Note: the PDK is modified. The flow below ran on ASAP7 with modified .lib files, in which the cells' delays, pin capacitances and power were randomly rescaled. The results are therefore not those of the original ASAP7. The other PDK files (.lef, .gds, wire RC) are unchanged.

--- src/rtl/uart_rx.sv ---
// UART receiver: oversampling-free frame decoder driven by an external prescaler's
// mid-bit pulse. Delivers payload bytes on a valid/ready holding register.
module uart_rx #(
    parameter int DataBits   = 8,
    parameter int ParityMode = 0,
    parameter int SyncStages = 2
) (
    input  logic                i_clk,
    input  logic                i_rst,
    input  logic                i_rx,
    input  logic                i_half,
    output logic                o_presc_en,
    output logic [DataBits-1:0] o_data,
    output logic                o_valid,
    input  logic                i_ready,
    output logic                o_frame_err,
    output logic                o_parity_err,
    output logic                o_overrun
);

    localparam logic [2:0] ST_IDLE   = 3'd0;
    localparam logic [2:0] ST_START  = 3'd1;
    localparam logic [2:0] ST_DATA   = 3'd2;
    localparam logic [2:0] ST_PARITY = 3'd3;
    localparam logic [2:0] ST_STOP   = 3'd4;

    localparam int              CntW      = 4;
    localparam logic [CntW-1:0] LastBit   = CntW'(DataBits - 1);
    localparam logic            OddParity = (ParityMode == 2);

    logic [SyncStages-1:0] sync_reg;
    logic                  rx_s;
    logic                  rx_q_reg;

    logic [2:0]          state_reg,      state_next;
    logic                presc_en_reg,   presc_en_next;
    logic [CntW-1:0]     bit_cnt_reg,    bit_cnt_next;
    logic [DataBits-1:0] shift_reg,      shift_next;
    logic                parity_bad_reg, parity_bad_next;
    logic [DataBits-1:0] data_reg,       data_next;
    logic                valid_reg,      valid_next;
    logic                frame_err_reg,  frame_err_next;
    logic                parity_err_reg, parity_err_next;
    logic                overrun_reg,    overrun_next;

    logic half;
    logic accept;

    // Line synchroniser: resets to the idle level so no spurious start edge appears.
    always_ff @(posedge i_clk) begin
        if (i_rst) begin
            sync_reg <= '1;
            rx_q_reg <= 1'b1;
        end else begin
            sync_reg <= {sync_reg[SyncStages-2:0], i_rx};
            rx_q_reg <= rx_s;
        end
    end

    assign rx_s   = sync_reg[SyncStages-1];
    assign half   = i_half && presc_en_reg;
    assign accept = valid_reg && i_ready;

    always_comb begin
        state_next      = state_reg;
        presc_en_next   = presc_en_reg;
        bit_cnt_next    = bit_cnt_reg;
        shift_next      = shift_reg;
        parity_bad_next = parity_bad_reg;
        data_next       = data_reg;
        valid_next      = valid_reg;
        frame_err_next  = 1'b0;
        parity_err_next = 1'b0;
        overrun_next    = 1'b0;

        if (accept) begin
            valid_next = 1'b0;
        end

        case (state_reg)
            ST_IDLE: begin
                if (rx_q_reg && !rx_s) begin
                    state_next      = ST_START;
                    presc_en_next   = 1'b1;
                    parity_bad_next = 1'b0;
                end
            end
            ST_START: begin
                if (half) begin
                    if (!rx_s) begin
                        state_next   = ST_DATA;
                        bit_cnt_next = '0;
                    end else begin
                        // Line back high at mid-start: treat as a glitch.
                        state_next    = ST_IDLE;
                        presc_en_next = 1'b0;
                    end
                end
            end
            ST_DATA: begin
                if (half) begin
                    shift_next   = {rx_s, shift_reg[DataBits-1:1]};
                    bit_cnt_next = bit_cnt_reg + 1'b1;
                    if (bit_cnt_reg == LastBit) begin
                        state_next = (ParityMode != 0) ? ST_PARITY : ST_STOP;
                    end
                end
            end
            ST_PARITY: begin
                if (half) begin
                    parity_bad_next = (((^shift_reg) ^ rx_s) != OddParity);
                    state_next      = ST_STOP;
                end
            end
            ST_STOP: begin
                if (half) begin
                    state_next    = ST_IDLE;
                    presc_en_next = 1'b0;
                    if (!rx_s) begin
                        frame_err_next  = 1'b1;
                        parity_err_next = parity_bad_reg;
                    end else if (parity_bad_reg) begin
                        parity_err_next = 1'b1;
                    end else if (valid_reg && !i_ready) begin
                        // Holding register still owned by the consumer: drop the new byte.
                        overrun_next = 1'b1;
                    end else begin
                        data_next  = shift_reg;
                        valid_next = 1'b1;
                    end
                end
            end
            default: begin
                state_next    = ST_IDLE;
                presc_en_next = 1'b0;
            end
        endcase
    end

    always_ff @(posedge i_clk) begin
        if (i_rst) begin
            state_reg      <= ST_IDLE;
            presc_en_reg   <= 1'b0;
            bit_cnt_reg    <= '0;
            shift_reg      <= '0;
            parity_bad_reg <= 1'b0;
            data_reg       <= '0;
            valid_reg      <= 1'b0;
            frame_err_reg  <= 1'b0;
            parity_err_reg <= 1'b0;
            overrun_reg    <= 1'b0;
        end else begin
            state_reg      <= state_next;
            presc_en_reg   <= presc_en_next;
            bit_cnt_reg    <= bit_cnt_next;
            shift_reg      <= shift_next;
            parity_bad_reg <= parity_bad_next;
            data_reg       <= data_next;
            valid_reg      <= valid_next;
            frame_err_reg  <= frame_err_next;
            parity_err_reg <= parity_err_next;
            overrun_reg    <= overrun_next;
        end
    end

    assign o_presc_en   = presc_en_reg;
    assign o_data       = data_reg;
    assign o_valid      = valid_reg;
    assign o_frame_err  = frame_err_reg;
    assign o_parity_err = parity_err_reg;
    assign o_overrun    = overrun_reg;

endmodule

--- config.mk ---
export PLATFORM = asap7
export DESIGN_NAME = uart_rx
export DESIGN_NICKNAME = d
export VERILOG_FILES = /design/src/rtl/uart_rx.sv
export SDC_FILE = /design/constraint.sdc
export NUM_CORES = 1
export LEC_CHECK = 0
export BUFFER_PORTS_ARGS = -buffer_cell BUFx2_ASAP7_75t_R
export CAP_MARGIN = 40
export CELL_PAD_IN_SITES_DETAIL_PLACEMENT = 0
export CELL_PAD_IN_SITES_GLOBAL_PLACEMENT = 1
export CORE_UTILIZATION = 44
export CORNER = WC
export DETAILED_ROUTE_END_ITERATION = 8
export PLACE_DENSITY = 0.83
export SLEW_MARGIN = 10
export SYNTH_ARGS = -nofsm -noshare
export SYNTH_HDL_FRONTEND = slang
export SYNTH_SLANG_ARGS = --single-unit
export WC_NLDM_LIB_FILES = /design/modified/asap7sc7p5t_AO_RVT_SS_nldm_211120.lib /design/modified/asap7sc7p5t_INVBUF_RVT_SS_nldm_220122.lib /design/modified/asap7sc7p5t_OA_RVT_SS_nldm_211120.lib /design/modified/asap7sc7p5t_SIMPLE_RVT_SS_nldm_211120.lib /design/modified/asap7sc7p5t_SEQ_RVT_SS_nldm_220123.lib
--- constraint.sdc ---
# times in ps, capacitances in fF
create_clock -name i_clk -period 1056 [get_ports i_clk]
set_clock_uncertainty 10 [all_clocks]
set_input_delay 105.6 -clock i_clk [delete_from_list [all_inputs] [get_ports i_clk]]
set_output_delay 105.6 -clock i_clk [all_outputs]
set_load 0.5 [all_outputs]
--- asap7_excerpts/config.mk ---
# From asap7/config.mk (excerpt)
# The design's config.mk overrides what is set with ?=.
export DONT_USE_CELLS          = *x1p*_ASAP7* *xp*_ASAP7*
export DONT_USE_CELLS          += SDF* ICG*
export MIN_ROUTING_LAYER       ?= M2
export MIN_CLK_ROUTING_LAYER   ?= M4
export MAX_ROUTING_LAYER       ?= M7
--- asap7_excerpts/tech.lef ---
# From asap7/lef/asap7_tech_1x_201209.lef (excerpt)
LAYER M2
  TYPE ROUTING ;
  DIRECTION HORIZONTAL ;
  WIDTH 0.018 ;
  PITCH 0.045 0.036 ;
END M2
LAYER M3
  TYPE ROUTING ;
  DIRECTION VERTICAL ;
  PITCH 0.036 ;
  WIDTH 0.018 ;
END M3
LAYER M4
  TYPE ROUTING ;
  DIRECTION HORIZONTAL ;
  PITCH 0.048 ;
  WIDTH 0.024 ;
END M4
LAYER M5
  TYPE ROUTING ;
  DIRECTION VERTICAL ;
  PITCH 0.048 ;
  WIDTH 0.024 ;
END M5
LAYER M6
  TYPE ROUTING ;
  DIRECTION HORIZONTAL ;
  PITCH 0.064 ;
  WIDTH 0.032 ;
END M6
LAYER M7
  TYPE ROUTING ;
  DIRECTION VERTICAL ;
  PITCH 0.064 ;
  WIDTH 0.032 ;
  TYPE ROUTING ;
  DIRECTION VERTICAL ;
END M7
# From asap7/lef/asap7sc7p5t_28_R_1x_220121a.lef (excerpt)
SITE asap7sc7p5t
  CLASS CORE ;
  SIZE 0.054 BY 0.270 ;
END asap7sc7p5t
--- asap7_excerpts/setRC.tcl ---
# From asap7/setRC.tcl (excerpt)
# Resistance in kohm and capacitance in fF, per um of wire. Final timing uses extracted values instead.
set_layer_rc -layer M2 -resistance 4.62311E-02 -capacitance 1.84542E-01
set_layer_rc -layer M3 -resistance 3.63251E-02 -capacitance 1.53955E-01
set_layer_rc -layer M4 -resistance 2.03083E-02 -capacitance 1.89434E-01
set_layer_rc -layer M5 -resistance 1.93005E-02 -capacitance 1.71593E-01
set_layer_rc -layer M6 -resistance 1.18619E-02 -capacitance 1.76146E-01
set_layer_rc -layer M7 -resistance 1.25311E-02 -capacitance 1.47030E-01
set_wire_rc -signal -resistance 3.23151E-02 -capacitance 1.73323E-01
set_wire_rc -clock -resistance 5.13971E-02 -capacitance 1.44549E-01
--- asap7_excerpts/modified/cells.lib ---
/* modified .lib (not the original values) */
/* Excerpt of the modified library that the flow read. Cells: for some kinds of gate, the type with
   the most instances after synthesis (run 1). It also covers part of the worst setup path after
   synthesis (run 1). Some of that path's arcs have their delay table, with only the index points
   near the path's slews and loads. Where several tables fit an arc's edges, the slowest sets its
   delay; tables that set no delay on this path are left out. Further tables are examples, with
   their first few index points only. Units and nominal conditions, the same in each file, are given
   once. Other cells, attributes and tables are omitted. */
/* /design/modified/asap7sc7p5t_AO_RVT_SS_nldm_211120.lib (modified) */
library (asap7sc7p5t_AO_RVT_SS_nldm_211120) {
  delay_model : table_lookup;
  capacitive_load_unit (1,ff);
  leakage_power_unit : "1pW";
  time_unit : "1ps";
  voltage_unit : "1V";
  input_threshold_pct_fall : 50;
  input_threshold_pct_rise : 50;
  nom_voltage : 0.63;
  output_threshold_pct_fall : 50;
  output_threshold_pct_rise : 50;
  slew_lower_threshold_pct_fall : 10;
  slew_lower_threshold_pct_rise : 10;
  slew_upper_threshold_pct_fall : 90;
  slew_upper_threshold_pct_rise : 90;
  lu_table_template (delay_template_7x7_x1) {
    variable_1 : input_net_transition;
    variable_2 : total_output_net_capacitance;
  }
  cell (AO21x1_ASAP7_75t_R) {
    area : 0.08748;
    leakage_power () {
      value : 2074.24;
    }
    pin (Y) {
      direction : output;
      function : "(A1 * A2) + (B)";
      timing () {
        related_pin : "A1";
        timing_sense : positive_unate;
        timing_type : combinational;
        cell_rise (delay_template_7x7_x1) {
          index_1 ("5, 10");
          index_2 ("0.72, 1.44");
          values ( \
            "33.116, 40.1629", \
            "34.8107, 41.8617" \
          );
        }
      }
    }
    pin (A1) {
      direction : input;
      capacitance : 0.607117;
    }
    pin (A2) {
      direction : input;
      capacitance : 0.623337;
    }
    pin (B) {
      direction : input;
      capacitance : 0.624386;
    }
  }
}
/* /design/modified/asap7sc7p5t_INVBUF_RVT_SS_nldm_220122.lib (modified) */
library (asap7sc7p5t_INVBUF_RVT_SS_nldm_211120) {
  lu_table_template (delay_template_7x7_x1) {
    variable_1 : input_net_transition;
    variable_2 : total_output_net_capacitance;
  }
  power_lut_template (power_template_7x7_x1) {
    variable_1 : input_transition_time;
    variable_2 : total_output_net_capacitance;
  }
  cell (BUFx2_ASAP7_75t_R) {
    area : 0.0729;
    leakage_power () {
      value : 2149.93;
    }
    pin (Y) {
      direction : output;
      function : "A";
      internal_power () {
        related_pin : "A";
        rise_power (power_template_7x7_x1) {
          index_1 ("5, 10, 20");
          index_2 ("1.44, 2.88, 5.76");
          values ( \
            "0.106809, 0.111673, 0.115481", \
            "0.105332, 0.110034, 0.113882", \
            "0.102083, 0.106068, 0.11013" \
          );
        }
      }
    }
    pin (A) {
      direction : input;
      capacitance : 0.6078;
    }
  }
  cell (BUFx3_ASAP7_75t_R) {
    area : 0.08748;
    pin (Y) {
      direction : output;
      function : "A";
      timing () {
        related_pin : "A";
        timing_sense : positive_unate;
        timing_type : combinational;
        cell_fall (delay_template_7x7_x1) {
          index_1 ("20, 40, 80");
          index_2 ("5.76, 11.52");
          values ( \
            "29.3478, 36.8483", \
            "34.559, 42.0565", \
            "42.9334, 50.5983" \
          );
        }
      }
    }
    pin (A) {
      direction : input;
      capacitance : 0.705248;
    }
  }
  cell (INVx1_ASAP7_75t_R) {
    area : 0.04374;
    leakage_power () {
      value : 558.655;
    }
    pin (Y) {
      direction : output;
      function : "!A";
    }
    pin (A) {
      direction : input;
      capacitance : 0.711882;
    }
  }
  cell (INVx2_ASAP7_75t_R) {
    area : 0.05832;
    pin (Y) {
      direction : output;
      function : "!A";
      timing () {
        related_pin : "A";
        timing_sense : negative_unate;
        timing_type : combinational;
        cell_rise (delay_template_7x7_x1) {
          index_1 ("80, 160, 320");
          index_2 ("1.44, 2.88");
          values ( \
            "22.4612, 31.0172", \
            "29.4011, 41.0459", \
            "38.0553, 54.1338" \
          );
        }
      }
    }
    pin (A) {
      direction : input;
      capacitance : 1.36451;
    }
  }
}
/* /design/modified/asap7sc7p5t_OA_RVT_SS_nldm_211120.lib (modified) */
library (asap7sc7p5t_OA_RVT_SS_nldm_211120) {
  lu_table_template (delay_template_7x7_x1) {
    variable_1 : input_net_transition;
    variable_2 : total_output_net_capacitance;
  }
  power_lut_template (power_template_7x7_x1) {
    variable_1 : input_transition_time;
    variable_2 : total_output_net_capacitance;
  }
  cell (OA211x2_ASAP7_75t_R) {
    area : 0.11664;
    leakage_power () {
      value : 2626.32;
    }
    pin (Y) {
      direction : output;
      function : "(A1 * B * C) + (A2 * B * C)";
      timing () {
        related_pin : "B";
        timing_sense : positive_unate;
        timing_type : combinational;
        when : "(A1 * !A2 * C)";
        cell_rise (delay_template_7x7_x1) {
          index_1 ("20, 40, 80");
          index_2 ("1.44, 2.88");
          values ( \
            "38.1823, 43.9814", \
            "42.7956, 48.5767", \
            "50.6757, 56.5354" \
          );
        }
      }
      internal_power () {
        related_pin : "C";
        when : "(!A1 * A2 * B)";
        rise_power (power_template_7x7_x1) {
          index_1 ("5, 10, 20");
          index_2 ("1.44, 2.88, 5.76");
          values ( \
            "0.136994, 0.140584, 0.145688", \
            "0.13635, 0.13995, 0.145102", \
            "0.135215, 0.139102, 0.144181" \
          );
        }
      }
    }
    pin (A1) {
      direction : input;
      capacitance : 0.411791;
    }
    pin (A2) {
      direction : input;
      capacitance : 0.438077;
    }
    pin (B) {
      direction : input;
      capacitance : 0.332097;
    }
    pin (C) {
      direction : input;
      capacitance : 0.341392;
    }
  }
}
/* /design/modified/asap7sc7p5t_SIMPLE_RVT_SS_nldm_211120.lib (modified) */
library (asap7sc7p5t_SIMPLE_RVT_SS_nldm_211120) {
  lu_table_template (delay_template_7x7_x1) {
    variable_1 : input_net_transition;
    variable_2 : total_output_net_capacitance;
  }
  cell (AND2x2_ASAP7_75t_R) {
    area : 0.08748;
    leakage_power () {
      value : 1580.92;
    }
    pin (Y) {
      direction : output;
      function : "(A * B)";
      timing () {
        related_pin : "A";
        timing_sense : positive_unate;
        timing_type : combinational;
        cell_rise (delay_template_7x7_x1) {
          index_1 ("5, 10");
          index_2 ("1.44, 2.88");
          values ( \
            "26.0651, 31.2914", \
            "27.3786, 32.6023" \
          );
        }
      }
    }
    pin (A) {
      direction : input;
      capacitance : 0.572795;
    }
    pin (B) {
      direction : input;
      capacitance : 0.627697;
    }
  }
  cell (NAND2x1_ASAP7_75t_R) {
    area : 0.08748;
    leakage_power () {
      value : 887.313;
    }
    pin (Y) {
      direction : output;
      function : "(!A) + (!B)";
      timing () {
        related_pin : "B";
        timing_sense : negative_unate;
        timing_type : combinational;
        cell_rise (delay_template_7x7_x1) {
          index_1 ("10, 20");
          index_2 ("0.72, 1.44, 2.88");
          values ( \
            "11.1689, 15.1306, 22.6903", \
            "14.0384, 17.8558, 25.4935" \
          );
        }
      }
    }
    pin (A) {
      direction : input;
      capacitance : 1.17462;
    }
    pin (B) {
      direction : input;
      capacitance : 1.17404;
    }
  }
  cell (NOR2x1_ASAP7_75t_R) {
    area : 0.08748;
    leakage_power () {
      value : 1474.26;
    }
    pin (Y) {
      direction : output;
      function : "(!A * !B)";
      timing () {
        related_pin : "A";
        timing_sense : negative_unate;
        timing_type : combinational;
        cell_rise (delay_template_7x7_x1) {
          index_1 ("5, 10");
          index_2 ("0.72, 1.44, 2.88");
          values ( \
            "10.8769, 14.5039, 21.6789", \
            "12.1499, 15.8039, 23.0084" \
          );
        }
      }
    }
    pin (A) {
      direction : input;
      capacitance : 1.23167;
    }
    pin (B) {
      direction : input;
      capacitance : 1.25191;
    }
  }
  cell (OR4x1_ASAP7_75t_R) {
    area : 0.10206;
    leakage_power () {
      value : 878.008;
    }
    pin (Y) {
      direction : output;
      function : "(A) + (B) + (C) + (D)";
    }
    pin (A) {
      direction : input;
      capacitance : 0.542908;
    }
    pin (B) {
      direction : input;
      capacitance : 0.499682;
    }
    pin (C) {
      direction : input;
      capacitance : 0.495736;
    }
    pin (D) {
      direction : input;
      capacitance : 0.514447;
    }
  }
  cell (OR5x1_ASAP7_75t_R) {
    area : 0.11664;
    pin (Y) {
      direction : output;
      function : "(A) + (B) + (C) + (D) + (E)";
      timing () {
        related_pin : "D";
        timing_sense : positive_unate;
        timing_type : combinational;
        cell_fall (delay_template_7x7_x1) {
          index_1 ("5, 10, 20");
          index_2 ("0.72, 1.44");
          values ( \
            "93.1916, 102.686", \
            "94.6983, 104.195", \
            "97.3127, 106.807" \
          );
        }
      }
    }
    pin (A) {
      direction : input;
      capacitance : 0.473397;
    }
    pin (B) {
      direction : input;
      capacitance : 0.426044;
    }
    pin (C) {
      direction : input;
      capacitance : 0.42453;
    }
    pin (D) {
      direction : input;
      capacitance : 0.425785;
    }
    pin (E) {
      direction : input;
      capacitance : 0.462237;
    }
  }
  cell (XNOR2x2_ASAP7_75t_R) {
    area : 0.16038;
    leakage_power () {
      value : 2427.17;
    }
    pin (Y) {
      direction : output;
      function : "(A * B) + (!A * !B)";
      timing () {
        related_pin : "A";
        timing_sense : positive_unate;
        timing_type : combinational;
        when : "B";
        cell_rise (delay_template_7x7_x1) {
          index_1 ("5, 10");
          index_2 ("1.44, 2.88, 5.76");
          values ( \
            "30.6146, 36.2645, 46.0266", \
            "31.8851, 37.5371, 47.3001" \
          );
        }
      }
    }
    pin (A) {
      direction : input;
      capacitance : 0.857081;
    }
    pin (B) {
      direction : input;
      capacitance : 0.815851;
    }
  }
}
/* /design/modified/asap7sc7p5t_SEQ_RVT_SS_nldm_220123.lib (modified) */
library (asap7sc7p5t_SEQ_RVT_SS_nldm_220123) {
  lu_table_template (delay_template_7x7) {
    variable_1 : input_net_transition;
    variable_2 : total_output_net_capacitance;
  }
  power_lut_template (passive_power_template_7x1) {
    variable_1 : input_transition_time;
  }
  cell (DFFHQNx1_ASAP7_75t_R) {
    area : 0.2916;
    leakage_power () {
      value : 2676;
    }
    pin (QN) {
      direction : output;
      function : "IQN";
      timing () {
        related_pin : "CLK";
        timing_sense : non_unate;
        timing_type : rising_edge;
        cell_fall (delay_template_7x7) {
          index_1 ("5, 10");
          index_2 ("1.44, 2.88, 5.76, 11.52");
          values ( \
            "106.607, 124.655, 150.929, 193.984", \
            "109.103, 127.169, 153.45, 196.498" \
          );
        }
      }
    }
    pin (CLK) {
      direction : input;
      capacitance : 0.460037;
      internal_power () {
        when : "(!D * !QN)";
        fall_power (passive_power_template_7x1) {
          index_1 ("5, 10");
          values ( \
            "0.306885, 0.305455" \
          );
        }
      }
    }
    pin (D) {
      direction : input;
      capacitance : 0.540468;
    }
    ff (IQN,IQNN) {
      clocked_on : "CLK";
      next_state : "!D";
    }
  }
}
# results with the modified .lib
# Yosys cells after proc, flatten, opt, wreduce, memory -nomap -nowiden
# Index checks and enable logic that the tools add are counted.
[classes]
add_sub_neg = 1
n_eq_ne = 13
muxes = 30
bitwise_logic = 7
reduce_logical = 19
[op_table]
columns = ["cell", "count"]
rows = [
  ["two-way mux 3 bit", 6],
  ["two-way mux 1 bit", 16],
  ["!= test 2 bit, second input constant", 8],
  ["case mux 3 bit (5 select lines)", 1],
  ["two-way mux 4 bit", 3],
  ["AND reduction 5 bit", 2],
  ["case mux 4 bit (2 select lines)", 1],
  ["parity 8 bit", 1],
  ["== test 3 x 2 -> 1 bit, second input constant", 2],
  ["NOT 1 bit", 6],
  ["AND reduction 6 bit", 1],
  ["OR reduction 5 bit", 1],
  ["adder 4 x 1 -> 4 bit, second input constant", 1],
  ["== test 4 x 3 -> 1 bit, second input constant", 1],
  ["logical AND 1 bit", 4],
  ["case mux 1 bit (4 select lines)", 1],
  ["AND reduction 4 bit", 1],
  ["nonzero test 2 bit", 2],
  ["== test 3 x 1 -> 1 bit, second input constant", 1],
  ["== test 3 bit, second input constant", 1],
  ["logical NOT 3 bit", 1],
  ["AND reduction 3 bit", 1],
  ["OR reduction 3 bit", 1],
  ["logical NOT 1 bit", 2],
  ["other kinds (5)", 5],
]
[totals]
ff_bits = 32
inputBits = 5
output_inout_bits = 13
word_cells = 82

# Depth between registers and ports, before layout
# Gate-level depths: netlist (run 1).
[depth]
word_depth = 7
ltp_mapped = 8

# Least setup slack after synthesis (run 1)
# Ideal clock, no wire load.
[synth_path]
path_kind = "flip-flop to flip-flop"
from = "register sync_reg[1]"
to = "register data_reg[7] (netlist: o_data[7])"
t_arrival_ps = 420.3
required_ps = 1008.9
setup_slack_ps = 588.6
stages_incl_launch_ff = 9
path_cell_list = "DFFHQNx1 INVx2 NAND2x1 OR5x1 BUFx3 BUFx6f NAND2x1 OA211x2 BUFx2"
[synth_between]
elab_chain_cells = 1
[synth_lines]
columns = ["element", "line_no", "rtl"]
rows = [
  ["from (decl)", "31", "logic [SyncStages-1:0] sync_reg;"],
  ["from (signal assigned)", "55", "sync_reg <= {sync_reg[SyncStages-2:0], i_rx};"],
  ["AND reduction 5 bit (no line)", "-", ""],
  ["to (signal assigned)", "158", "data_reg <= data_next;"],
  ["to (decl)", "40", "logic [DataBits-1:0] data_reg, data_next;"],
]
# No other way between the ends.
# A chain may end at the register's enable or synchronous reset.

# Worst setup path after layout (run 1)
[layout_path]
from = "register sync_reg[1]"
to = "register data_reg[4] (netlist: o_data[4])"
# The elaborated chain is that of the path after synthesis.

# Cells and area after synthesis (run 1), for the excerpt's cell types
[synth_cells_by_type]
columns = ["lib_cell", "count", "total_area_um2"]
rows = [
  ["DFFHQNx1", 32, 9.331],
  ["INVx1", 31, 1.356],
  ["BUFx2", 23, 1.677],
  ["OA211x2", 18, 2.100],
  ["NAND2x1", 16, 1.400],
  ["AO21x1", 10, 0.875],
  ["XNOR2x2", 7, 1.123],
  ["AND2x2", 6, 0.525],
  ["NOR2x1", 6, 0.525],
  ["OR4x1", 4, 0.408],
  ["BUFx3", 2, 0.175],
  ["OR5x1", 1, 0.117],
  ["INVx2", 1, 0.058],
  ["other types (17)", 26, 3.178],
  ["all cells", 183, 22.847],
]

# Slew, load and delay along the worst setup path after synthesis (run 1)
# Ideal clock, no wire load.
[synth_launch]
path_kind = "flip-flop to flip-flop"
launch_clock_arrival_ps = 0.0
[synth_path_arcs]
columns = ["lib_cell", "pins", "edge_in_out", "in_slew_ps", "load_fF", "cell_delay_ps"]
rows = [
  ["DFFHQNx1", "CLK to QN", "rise to fall", 0.0, 5.64, 147.3],
  ["INVx2", "A to Y", "fall to rise", 111.1, 2.78, 34.2],
  ["NAND2x1", "B to Y", "rise to fall", 42.8, 0.92, 15.5],
  ["OR5x1", "D to Y", "fall to fall", 18.8, 0.71, 96.8],
  ["BUFx3", "A to Y", "fall to fall", 35.0, 8.39, 36.7],
  ["BUFx6f", "A to Y", "fall to fall", 26.2, 5.85, 25.8],
  ["NAND2x1", "B to Y", "fall to rise", 13.0, 0.33, 9.9],
  ["OA211x2", "B to Y", "rise to rise", 22.6, 0.61, 35.4],
  ["BUFx2", "A to Y", "rise to rise", 15.0, 0.54, 18.6],
]
[synth_capture]
t_arrival_ps = 420.3
required_ps = 1008.9
setup_slack_ps = 588.6

# results with the modified .lib
==> results of run 1 <==
## worst paths after layout
check,startpoint,endpoint,slack [ps],depth (start not counted)
max,sync_reg[1]$_SDFF_PP1_,o_data[4]$_SDFFE_PP0P_,576,6
min,i_ready,o_valid$_SDFF_PP0_,54,3
max reg2reg,sync_reg[1]$_SDFF_PP1_,o_data[4]$_SDFFE_PP0P_,576,6
min reg2reg,sync_reg[0]$_SDFF_PP1_,sync_reg[1]$_SDFF_PP1_,79,1
## critical path, stage by stage, from the launching register on
cell,delay (ps)
DFFHQNx1,174
INVx2,39
NAND2x1,18
OR5x1,99
BUFx2,54
NAND2x1,21
OA211x2,36
## layout make-up
cell class              instances  area [µm²]
fillers                       256        25.7
multi-input cells              92        10.0
flip-flops and latches         32        9.33
well taps                      52        1.52
inverters                      33        1.49
repair buffers                 18        1.31
clock buffers                   6       0.539
clock inverters                 2       0.117
## through the flow
| step | instance area [µm²] | hold slack [ps] | setup WS [ps] |
|---|---|---|---|
| global route | 24.3 | 51.8 | 559 |
| detailed placement | 23.7 | 79.5 | 577 |
| finish | 24.3 | 53.9 | 576 |
| global placement | 23.7 | 79.3 | 577 |
| floorplan | 22.8 | 78.9 | 589 |
| CTS | 24.3 | 52.8 | 574 |
## cell families (layout without fill, tap and decap cells)
| group | after synthesis | after routing | share of synthesized area |
|---|---|---|---|
| buffers and inverters | 59 | 59 | 0.153 |
| DFF | 32 | 32 | 0.408 |
| AOI/OAI and AO/OA | 39 | 39 | 0.198 |
| and+or+nand+nor | 44 | 44 | 0.177 |
| xor gates and xnor gates | 9 | 9 | 0.0638 |
## cell usage in the layout, fill, tap and decap left out, types with 3 or more instances in the layout
cell type / instances
AND3x1: 4
NOR2x1: 6
OR4x1: 4
XNOR2x2: 7
AND2x2: 6
OA211x2: 18
AO21x1: 10
DFFHQNx1: 32
INVx1: 31
NAND2x1: 16
BUFx2: 23
INVx2: 3
## power groups by stage
stage	clock, mW	combinational [mW]	sequential [mW]
6_report	0.0151	0.00228	0.0196
5_1_grt	0.0162	0.00241	0.0196
4_1_cts	0.0154	0.00229	0.0196
3_5_place_dp	0	0.00228	0.0204
3_3_place_gp	0	0.00228	0.0204
2_1_floorplan	0	0.00194	0.0204
## routing by layer
| layer | up-vias | global-route usage | share of wire |
|---|---|---|---|
| M7 | - | 0 | 0 |
| M6 | 0 | 0 | 0 |
| M5 | 0 | 0.0179 | 0.030 |
| M4 | 18 | 0.0209 | 0.094 |
| M3 | 70 | 0.0992 | 0.48 |
| M2 | 713 | 0.116 | 0.40 |
| M1 | 578 | - | - |
==> reports/qor.csv, run 1 <==
stage;metric;value;unit
cts;cts_root_buf;BUFx2;
grt;grt_max_degree;24;
grt;grt_pass1_wl;574;µm
drt;drt-m2-wl;130;µm
drt;wl;329;µm
layout;drive_gt1_frac;0.361;
cts;tritoncts;done;
sta;hold_viol;0;
cts;htreeDepth;2;
cts;cts_hold_buf;0;
drt;drt_pass1_iterations;2;
die;initial_core_util;0.457;
sta;tightest_slew;194;ps
logic_synthesis;yosysWarnings;1;
logic_synthesis;synth_cell_types;30;
cts;post-cts-setup-buffers;0;
logic_synthesis;ys_top_cells_by_count;32 x DFFHQNx1, 31 x INVx1, 23 x BUFx2;
layout;area_delta_synth_final;6.51;%
die;coreArea;50.0;µm²
power;seqPwrFrac;0.530;
grt;grt_usage;0.0522;
logic_synthesis;synth_top_area_cell;DFFHQNx1;
sta;fmax;2080;MHz
logic_synthesis;synth_area_per_cell;0.125;µm²
logic_synthesis;synthCells;183;
cts;clkSinkCount;32;
logic_synthesis;synth_flop_cell;DFFHQNx1;
sta;finalSetupViolCount;0;
logic_synthesis;synth_top_area_frac;0.408;
layout;fin_nets;187;
drt;detail-route-antenna-nets;0;
grt;grt_pass1_vias;1330;
die;die_x;9.21;µm
logic_synthesis;synth_fp_nets;188;
placement;dpl.cell_count;227;
logic_synthesis;yosysMostFrequentCell;DFFHQNx1;
logic_synthesis;yosysSeqAreaShare;0.408;
logic_synthesis;synth_area_leaders;DFFHQNx1 41%, OA211x2 9.2%, BUFx2 7.3%;
cts;cts_buffer_depth;2;
die;rows;26;
placement;port_buffers;17;
logic_synthesis;ys_ff_latch;32;
run_status;status;finished clean;
worst_setup_path;arrival;502;ps
cts;clk_pin_slew;36;ps
power;p_total;0.0370;mW
die;die_area;84.7;µm²
worst_setup_path;critPathRequiredTime;1077;ps
power;cell_internal_pwr;0.0253;mW
layout;antenna_cells;0;
sta;slew_headroom;0.394;
die;fp.dieH;9.21;µm
power;p_per_area;1520;mW/mm²
logic_synthesis;async_flop_share;0;
worst_hold_path;worstHoldPathType;input port to register;
sta;rsz0062_at_grt;no;
drt;vias_per_cell;5.87;
sta;final.setup.tns;0;ps
sta;slew_violations;0;
cts;cts.repair.resized;0;
sta;layout_min_cycle_time;480;ps
die;io_pins;18;
power;swShare;0.308;
cts;clk_latency;57;ps
drt;drt-initial-drc-count;64;
logic_synthesis;synth_area;22.8;µm²
worst_setup_path;crit_fanout;16;
placement;gp_congestion;0.480;
layout;stdcell_count;235;
worst_setup_path;end_kind;register;
power;leakage;307;nW
drt;dr_wl_m4;31;µm
sta;fin_crit_sh;0.455;
placement;dp_hpwl;247;µm
drt;routed-wl-m3;157;µm
power;combPwrFrac;0.062;
cts;cts_buffers;5;
power;ir_drop;0.357;mV
drt;wire_per_inst;1.40;µm
power;p_sw;0.0114;mW
worst_setup_path;critical_path.startpoint_type;register;
drt;via_count;1379;
power;clock_power_share;0.408;
worst_setup_path;crit_type;register to register;
drt;drc;0;
layout;final_util;0.486;
grt;grt-ovfl-total;0;
flow_run;drv_cap;0;
Note: power is estimated with default switching activity, not from simulation.
==> run 2: changes to the inputs <==
--- a/config.mk
+++ b/config.mk
@@ -5,6 +5,7 @@
 export SDC_FILE = /design/constraint.sdc
 export NUM_CORES = 1
 export LEC_CHECK = 0
+export ABC_AREA = 1
 export BUFFER_PORTS_ARGS = -buffer_cell BUFx2_ASAP7_75t_R
 export CAP_MARGIN = 40
 export CELL_PAD_IN_SITES_DETAIL_PLACEMENT = 0
@@ -12,7 +13,7 @@
 export CORE_UTILIZATION = 44
 export CORNER = WC
 export DETAILED_ROUTE_END_ITERATION = 8
-export PLACE_DENSITY = 0.83
+export PLACE_DENSITY = 0.82
 export SLEW_MARGIN = 10
 export SYNTH_ARGS = -nofsm -noshare
 export SYNTH_HDL_FRONTEND = slang
==> constraint.sdc (replaced) <==
# times in ps, capacitances in fF
create_clock -name i_clk -period 490 [get_ports i_clk]
set_clock_uncertainty 10 [all_clocks]
set_input_delay 49 -clock i_clk [delete_from_list [all_inputs] [get_ports i_clk]]
set_output_delay 49 -clock i_clk [all_outputs]
set_load 0.5 [all_outputs]
# results with the modified .lib
==> reports/qor.csv, run 2 <==
stage;metric;value;unit;change
sta;hold_viol;0;;unchanged
logic_synthesis;synth_flop_cell;DFFHQNx1;;
sta;tightest_slew;201;ps;+7.32 ps
drt;routed-wl-m3;170;µm;+8.3%
power;swShare;0.405;;+0.0977
placement;gp_congestion;0.569;;+19%
logic_synthesis;synthCells;207;;+13%
die;io_pins;18;;unchanged
sta;finalSetupViolCount;0;;unchanged
drt;wl;366;µm;+11%
power;seqPwrFrac;0.379;;-0.151
worst_setup_path;r2r_slack;53;ps;-522 ps
drt;wire_per_inst;1.28;µm;-8.6%
drt;dr_wl_m4;16;µm;-48%
drt;drc;0;;unchanged
cts;clkSinkCount;32;;unchanged
cts;tritoncts;done;;
sta;final.setup.tns;0;ps;unchanged
logic_synthesis;yosysWarnings;1;;unchanged
placement;port_buffers;17;;unchanged
logic_synthesis;yosysMostFrequentCell;INVx1;;
grt;grt_max_degree;29;;+21%
drt;via_count;1539;;+12%
logic_synthesis;synth_area_leaders;DFFHQNx1 34%, OAI21x1 11%, OA21x2 7.2%;;
grt;grt_pass1_wl;634;µm;+10%
layout;drive_gt1_frac;0.378;;+0.0176
placement;dpl.cell_count;278;;+22%
layout;fin_nets;235;;+26%
power;leakage;419;nW;+36%
die;fp.dieH;9.84;µm;+6.9%
worst_hold_path;worstHoldPathCells;3;;unchanged
cts;cts_root_buf;BUFx2;;
die;die_x;9.84;µm;+6.9%
die;initial_core_util;0.461;;+0.00398
worst_setup_path;reg2reg_from;state_reg[0]$_SDFFE_PP0P_;;
cts;clk_latency;57;ps;about the same
drt;vias_per_cell;5.38;;-8.3%
cts;htreeDepth;2;;unchanged
logic_synthesis;synth_area;27.1;µm²;+19%
worst_setup_path;end_kind;register;;
cts;clk_pin_slew;35;ps;about the same
die;coreArea;58.8;µm²;+17%
sta;fin_crit_sh;0.891;;+0.436
grt;grt_usage;0.0511;;-0.00113
power;combPwrFrac;0.343;;+0.281
logic_synthesis;synth_area_per_cell;0.131;µm²;+4.8%
sta;layout_min_cycle_time;437;ps;-43.6 ps
die;rows;28;;+7.7%
worst_setup_path;rr_endpoint;o_data[5]$_SDFFE_PP0P_;;
worst_setup_path;crit_fanout;18;;+2
drt;drt_pass1_iterations;3;;+1
sta;slew_violations;0;;unchanged
worst_setup_path;cpLargestDelayFamily;simple AND/OR/NAND/NOR gates;;
layout;final_cell_mix;35 x INVx1, 32 x DFFHQNx1, 28 x BUFx2;;
worst_setup_path;path_buf_inv;0;;-2
power;p_sw;0.0516;mW;+350%
worst_setup_path;r2r_cells;5;;-1
worst_hold_path;min_to;o_valid$_SDFF_PP0_;;
worst_setup_path;critical_path.startpoint_type;register;;
layout;area_delta_synth_final;11.3;%;
sta;whs;8.68;ps;-45.2 ps
power;ir_drop;0.899;mV;+150%
sta;fmax;2290;MHz;+10%
worst_setup_path;slowest_stage;DFFHQNx1;;
cts;post-cts-setup-buffers;0;;unchanged
worst_hold_path;worstHoldPathType;input port to register;;
cts;cts_buffers;5;;unchanged
layout;antenna_cells;0;;unchanged
power;cell_internal_pwr;0.0752;mW;+200%
logic_synthesis;async_flop_share;0;;unchanged
worst_setup_path;arrival;458;ps;-43 ps
layout;final_common_cell;INVx1;;
power;p_per_area;4220;mW/mm²;+180%
sta;rsz0062_at_grt;no;;
logic_synthesis;synth_cell_types;30;;unchanged
run_status;status;finished clean;;
layout;final_util;0.513;;+0.0263
drt;drt-m2-wl;170;µm;+31%
worst_hold_path;min_from;i_rst;;
logic_synthesis;ys_top_cells_by_count;36 x INVx1, 32 x DFFHQNx1, 26 x OAI21x1;;
worst_setup_path;critPathRequiredTime;512;ps;-565 ps
flow_run;drv_cap;0;;unchanged
layout;stdcell_count;286;;+22%
die;die_area;96.9;µm²;+14%
logic_synthesis;synth_fp_nets;212;;+13%
logic_synthesis;yosysSeqAreaShare;0.345;;-0.0638
sta;slew_headroom;0.371;;-0.0229
logic_synthesis;synth_top_area_frac;0.345;;-0.0638
drt;detail-route-antenna-nets;0;;unchanged
worst_setup_path;cp_cell_sequence;AND3x4, AND2x4, NAND3x2, NOR3x1, NOR2x2;;
power;clock_power_share;0.278;;-0.130
worst_setup_path;crit_type;register to register;;
logic_synthesis;ys_ff_latch;32;;unchanged
logic_synthesis;synth_top_area_cell;DFFHQNx1;;
grt;grt-ovfl-total;0;;unchanged
placement;dp_hpwl;281;µm;+14%
grt;grt_pass1_vias;1466;;+10%
cts;cts_buffer_depth;2;;unchanged
drt;drt-initial-drc-count;22;;-66%
worst_setup_path;slowest_delay;162;ps;-11 ps
[run 2: cell count changes after synthesis, sizes merged, moves of 8 or more]
cell / delta
OAI21: +25
NOR2: +16
INV: +11
NOR3: +8
BUF: -19
OA211: -17
AO21: -9
OA21: +17
[run 2: timing repair]
action	in CTS	in global routing
hold endpoints to repair	2	0
gates resized for setup	0	0
hold buffers	1	0
[run 2: worst max-delay path by stage]
stage,slack (ps),cells after the start,to,startpoint
floorplan,66,7,o_data[4]$_SDFFE_PP0P_,state_reg[2]$_SDFFE_PP0P_
global placement,59,5,o_data[1]$_SDFFE_PP0P_,state_reg[0]$_SDFFE_PP0P_
detailed placement,54,5,o_data[5]$_SDFFE_PP0P_,state_reg[0]$_SDFFE_PP0P_
CTS,52,5,o_data[5]$_SDFFE_PP0P_,state_reg[0]$_SDFFE_PP0P_
global route,39,5,o_data[5]$_SDFFE_PP0P_,state_reg[0]$_SDFFE_PP0P_
finish,53,5,o_data[5]$_SDFFE_PP0P_,state_reg[0]$_SDFFE_PP0P_
[run 2: routing by layer]
layer / GRT usage / part of all wire / up-vias
M7: 0 / 0 / -
M6: 0 / 0 / 0
M5: 0.0182 / 0.025 / 0
M4: 0.0208 / 0.044 / 13
M3: 0.0919 / 0.46 / 33
M2: 0.120 / 0.46 / 814
M1: - / - / 679
[run 2: cells by family (layout without fill, tap and decap cells)]
family | Yosys count | count (layout) | synth area share
flops | 32 | 32 | 0.345
compound gates | 48 | 48 | 0.195
xor+xnor | 8 | 8 | 0.0479
simple gates | 68 | 68 | 0.296
buf+inv | 51 | 74 | 0.116
[run 2: worst reg2reg max path, delay by kind of cell, from the launching register on]
family | cells | stage delay, ps
simple gates | 5 | 240
flops | 1 | 162
[run 2: final cells by class]
type | count | area (µm²)
clock buffers | 7 | 0.714
fillers | 293 | 28.6
inverters | 44 | 2.19
multi-input cells | 124 | 14.6
flip-flops and latches | 32 | 9.33
well taps | 56 | 1.63
repair buffers | 23 | 1.68
[run 2: metrics by stage]
step | setup WS [ps] | area, µm² | power (mW)
2_1_floorplan | 66.3 | 27.1 | 0.0881
3_3_place_gp | 59.5 | 29.3 | 0.0936
3_5_place_dp | 54.4 | 29.3 | 0.0934
4_1_cts | 52.2 | 30.1 | 0.128
5_1_grt | 39.4 | 30.1 | 0.133
6_report | 53.4 | 30.1 | 0.127
[run 2: power groups by stage]
| stage | combinational (mW) | sequential [mW] | clock [mW] |
|---|---|---|---|
| after floorplan | 0.0372 | 0.0509 | 0 |
| after global placement | 0.0438 | 0.0497 | 0 |
| after detailed placement | 0.0436 | 0.0498 | 0 |
| after CTS | 0.0438 | 0.0482 | 0.0359 |
| after global routing | 0.0461 | 0.0484 | 0.0383 |
| final | 0.0436 | 0.0482 | 0.0354 |
==> run 3: changes to the inputs <==
--- a/config.mk
+++ b/config.mk
@@ -5,15 +5,15 @@
 export SDC_FILE = /design/constraint.sdc
 export NUM_CORES = 1
 export LEC_CHECK = 0
-export ABC_AREA = 1
 export BUFFER_PORTS_ARGS = -buffer_cell BUFx2_ASAP7_75t_R
 export CAP_MARGIN = 40
 export CELL_PAD_IN_SITES_DETAIL_PLACEMENT = 0
 export CELL_PAD_IN_SITES_GLOBAL_PLACEMENT = 1
 export CORE_UTILIZATION = 44
 export CORNER = WC
+export CTS_CLUSTER_DIAMETER = 25
 export DETAILED_ROUTE_END_ITERATION = 8
-export PLACE_DENSITY = 0.82
+export PLACE_DENSITY = 0.83
 export SLEW_MARGIN = 10
 export SYNTH_ARGS = -nofsm -noshare
 export SYNTH_HDL_FRONTEND = slang
# results with the modified .lib
==> reports/qor.csv, run 3 (synthesized netlist as in run 1, its figures left out) <==
stage;metric;value;unit;change
worst_setup_path;critical_path.startpoint_type;register;;
layout;fin_nets;195;;-17%
cts;cts_buffer_depth;2;;unchanged
die;coreArea;50.0;µm²;-15%
layout;final_cell_mix;33 x BUFx2, 32 x DFFHQNx1, 31 x INVx1;;
die;initial_core_util;0.457;;-0.00398
sta;tightest_slew;184;ps;-17.1 ps
power;combPwrFrac;0.065;;-0.278
die;die_x;9.21;µm;-6.5%
sta;slew_violations;0;;unchanged
placement;dp_hpwl;258;µm;-8.3%
placement;port_buffers;17;;unchanged
worst_setup_path;end_kind;register;;
cts;clkSinkCount;32;;unchanged
worst_hold_path;worstHoldPathType;input port to register;;
drt;routed-wl-m3;174;µm;+2.4%
drt;drt-initial-drc-count;39;;+77%
worst_setup_path;crit_type;register to register;;
grt;grt-ovfl-total;0;;unchanged
power;clock_power_share;0.412;;+0.134
drt;drc;0;;unchanged
grt;grt_max_degree;24;;-17%
power;cell_internal_pwr;0.0563;mW;-25%
flow_run;drv_cap;0;;unchanged
die;rows;26;;-7.1%
drt;via_count;1453;;-5.6%
layout;stdcell_count;243;;-15%
worst_setup_path;arrival;457;ps;about the same
cts;post-cts-setup-buffers;0;;unchanged
worst_setup_path;critPathRequiredTime;510;ps;-2 ps
sta;final.setup.tns;0;ps;unchanged
drt;detail-route-antenna-nets;0;;unchanged
cts;clk_latency;56;ps;about the same
die;io_pins;18;;unchanged
sta;whs;2.18;ps;-6.50 ps
sta;layout_min_cycle_time;438;ps;+0.955 ps
die;fp.dieH;9.21;µm;-6.5%
drt;wl;349;µm;-4.6%
cts;cts_root_buf;BUFx2;;
sta;fmax;2290;MHz;-0.22%
drt;dr_wl_m4;24;µm;+50%
placement;dpl.cell_count;234;;-16%
run_status;status;finished clean;;
power;p_per_area;3210;mW/mm²;-24%
die;die_area;84.7;µm²;-13%
power;swShare;0.293;;-0.112
cts;tritoncts;done;;
power;p_sw;0.0235;mW;-54%
power;seqPwrFrac;0.523;;+0.144
cts;cts_buffers;5;;unchanged
layout;final_common_cell;BUFx2;;
power;leakage;323;nW;-23%
drt;highest_layer;M5;;
layout;drive_gt1_frac;0.387;;+0.00917
cts;htreeDepth;2;;unchanged
sta;slew_headroom;0.424;;+0.0533
drt;vias_per_cell;5.98;;+11%
layout;antenna_cells;0;;unchanged
drt;wire_per_inst;1.44;µm;+12%
grt;grt_usage;0.0558;;+0.00478
sta;hold_viol;0;;unchanged
power;p_total;0.0802;mW;-37%
layout;area_delta_synth_final;9.19;%;
cts;clk_pin_slew;35;ps;about the same
grt;grt_pass1_wl;619;µm;-2.4%
drt;drt_pass1_iterations;3;;unchanged
drt;drt-m2-wl;141;µm;-17%
power;ir_drop;0.916;mV;+1.9%
sta;fin_crit_sh;0.893;;+0.00195
placement;gp_congestion;0.507;;-11%
grt;grt_pass1_vias;1398;;-4.6%
sta;finalSetupViolCount;0;;unchanged
worst_setup_path;crit_fanout;16;;-2
sta;rsz0062_at_grt;no;;
-- run 3: changes by cell type in the layout (fill, tap and decap cells not counted), sizes merged, moves of 6 or more --
cell and change:
AO21 +9, INV -11, NOR2 -16, NOR3 -8, OA21 -17, OA211 +17
OAI21 -25, XNOR2 +7, XOR2 -6
-- run 3: path summary, 6_finish.rpt --
| path | cells after the start | endpoint | startpoint | slack (ps) |
|---|---|---|---|---|
| max | 5 | o_data[6]$_SDFFE_PP0P_ | state_reg[1]$_SDFFE_PP0P_ | 52 |
| min | 2 | o_presc_en$_SDFFE_PP0P_ | i_rst | 2 |
| max reg2reg | 5 | o_data[6]$_SDFFE_PP0P_ | state_reg[1]$_SDFFE_PP0P_ | 52 |
| min reg2reg | 1 | sync_reg[1]$_SDFF_PP1_ | sync_reg[0]$_SDFF_PP1_ | 80 |
-- run 3: metrics by stage --
step           utilization  setup WS [ps]  instance area, µm²
6_report             0.499           52.4                24.9
5_1_grt              0.499           37.7                24.9
4_1_cts              0.499           55.8                24.9
3_5_place_dp         0.483           58.3                24.2
2_1_floorplan            -           22.6                22.8
3_3_place_gp         0.483           68.6                24.2
-- run 3: power groups by stage --
stage          Combinational, mW  Sequential, mW  Clock, mW
4_1_cts                  0.00519          0.0420     0.0333
2_1_floorplan            0.00389          0.0438          0
3_5_place_dp             0.00506          0.0436          0
3_3_place_gp             0.00506          0.0436          0
5_1_grt                  0.00546          0.0420     0.0350
6_report                 0.00518          0.0420     0.0330
-- run 3: critical path, stage by stage (launching register included) --
cell and delay (ps):
DFFHQNx1 151, NAND2x1 33, OR5x1 103, BUFx2 53
NAND2x1 20, OA211x2 37
-- run 3: final cells by class --
class | count | area [µm²]
Timing Repair Buffer | 26 | 1.90
Tap cell | 52 | 1.52
Clock buffer | 8 | 0.685
Fill cell | 255 | 25.1
Sequential cell | 32 | 9.33
Multi-Input combinational cell | 92 | 10.0
Inverter | 33 | 1.49
-- run 3: what timing repair did --
action,in CTS,in global routing
gates resized for setup,0,0
hold buffers,1,0
endpoints found under the hold margin,1,0
-- run 3: metal layers --
layer  vias up  track usage
M7           -            0
M6           0            0
M5           0       0.0174
M4          15       0.0223
M3          61        0.112
M2         784        0.119
M1         593            -
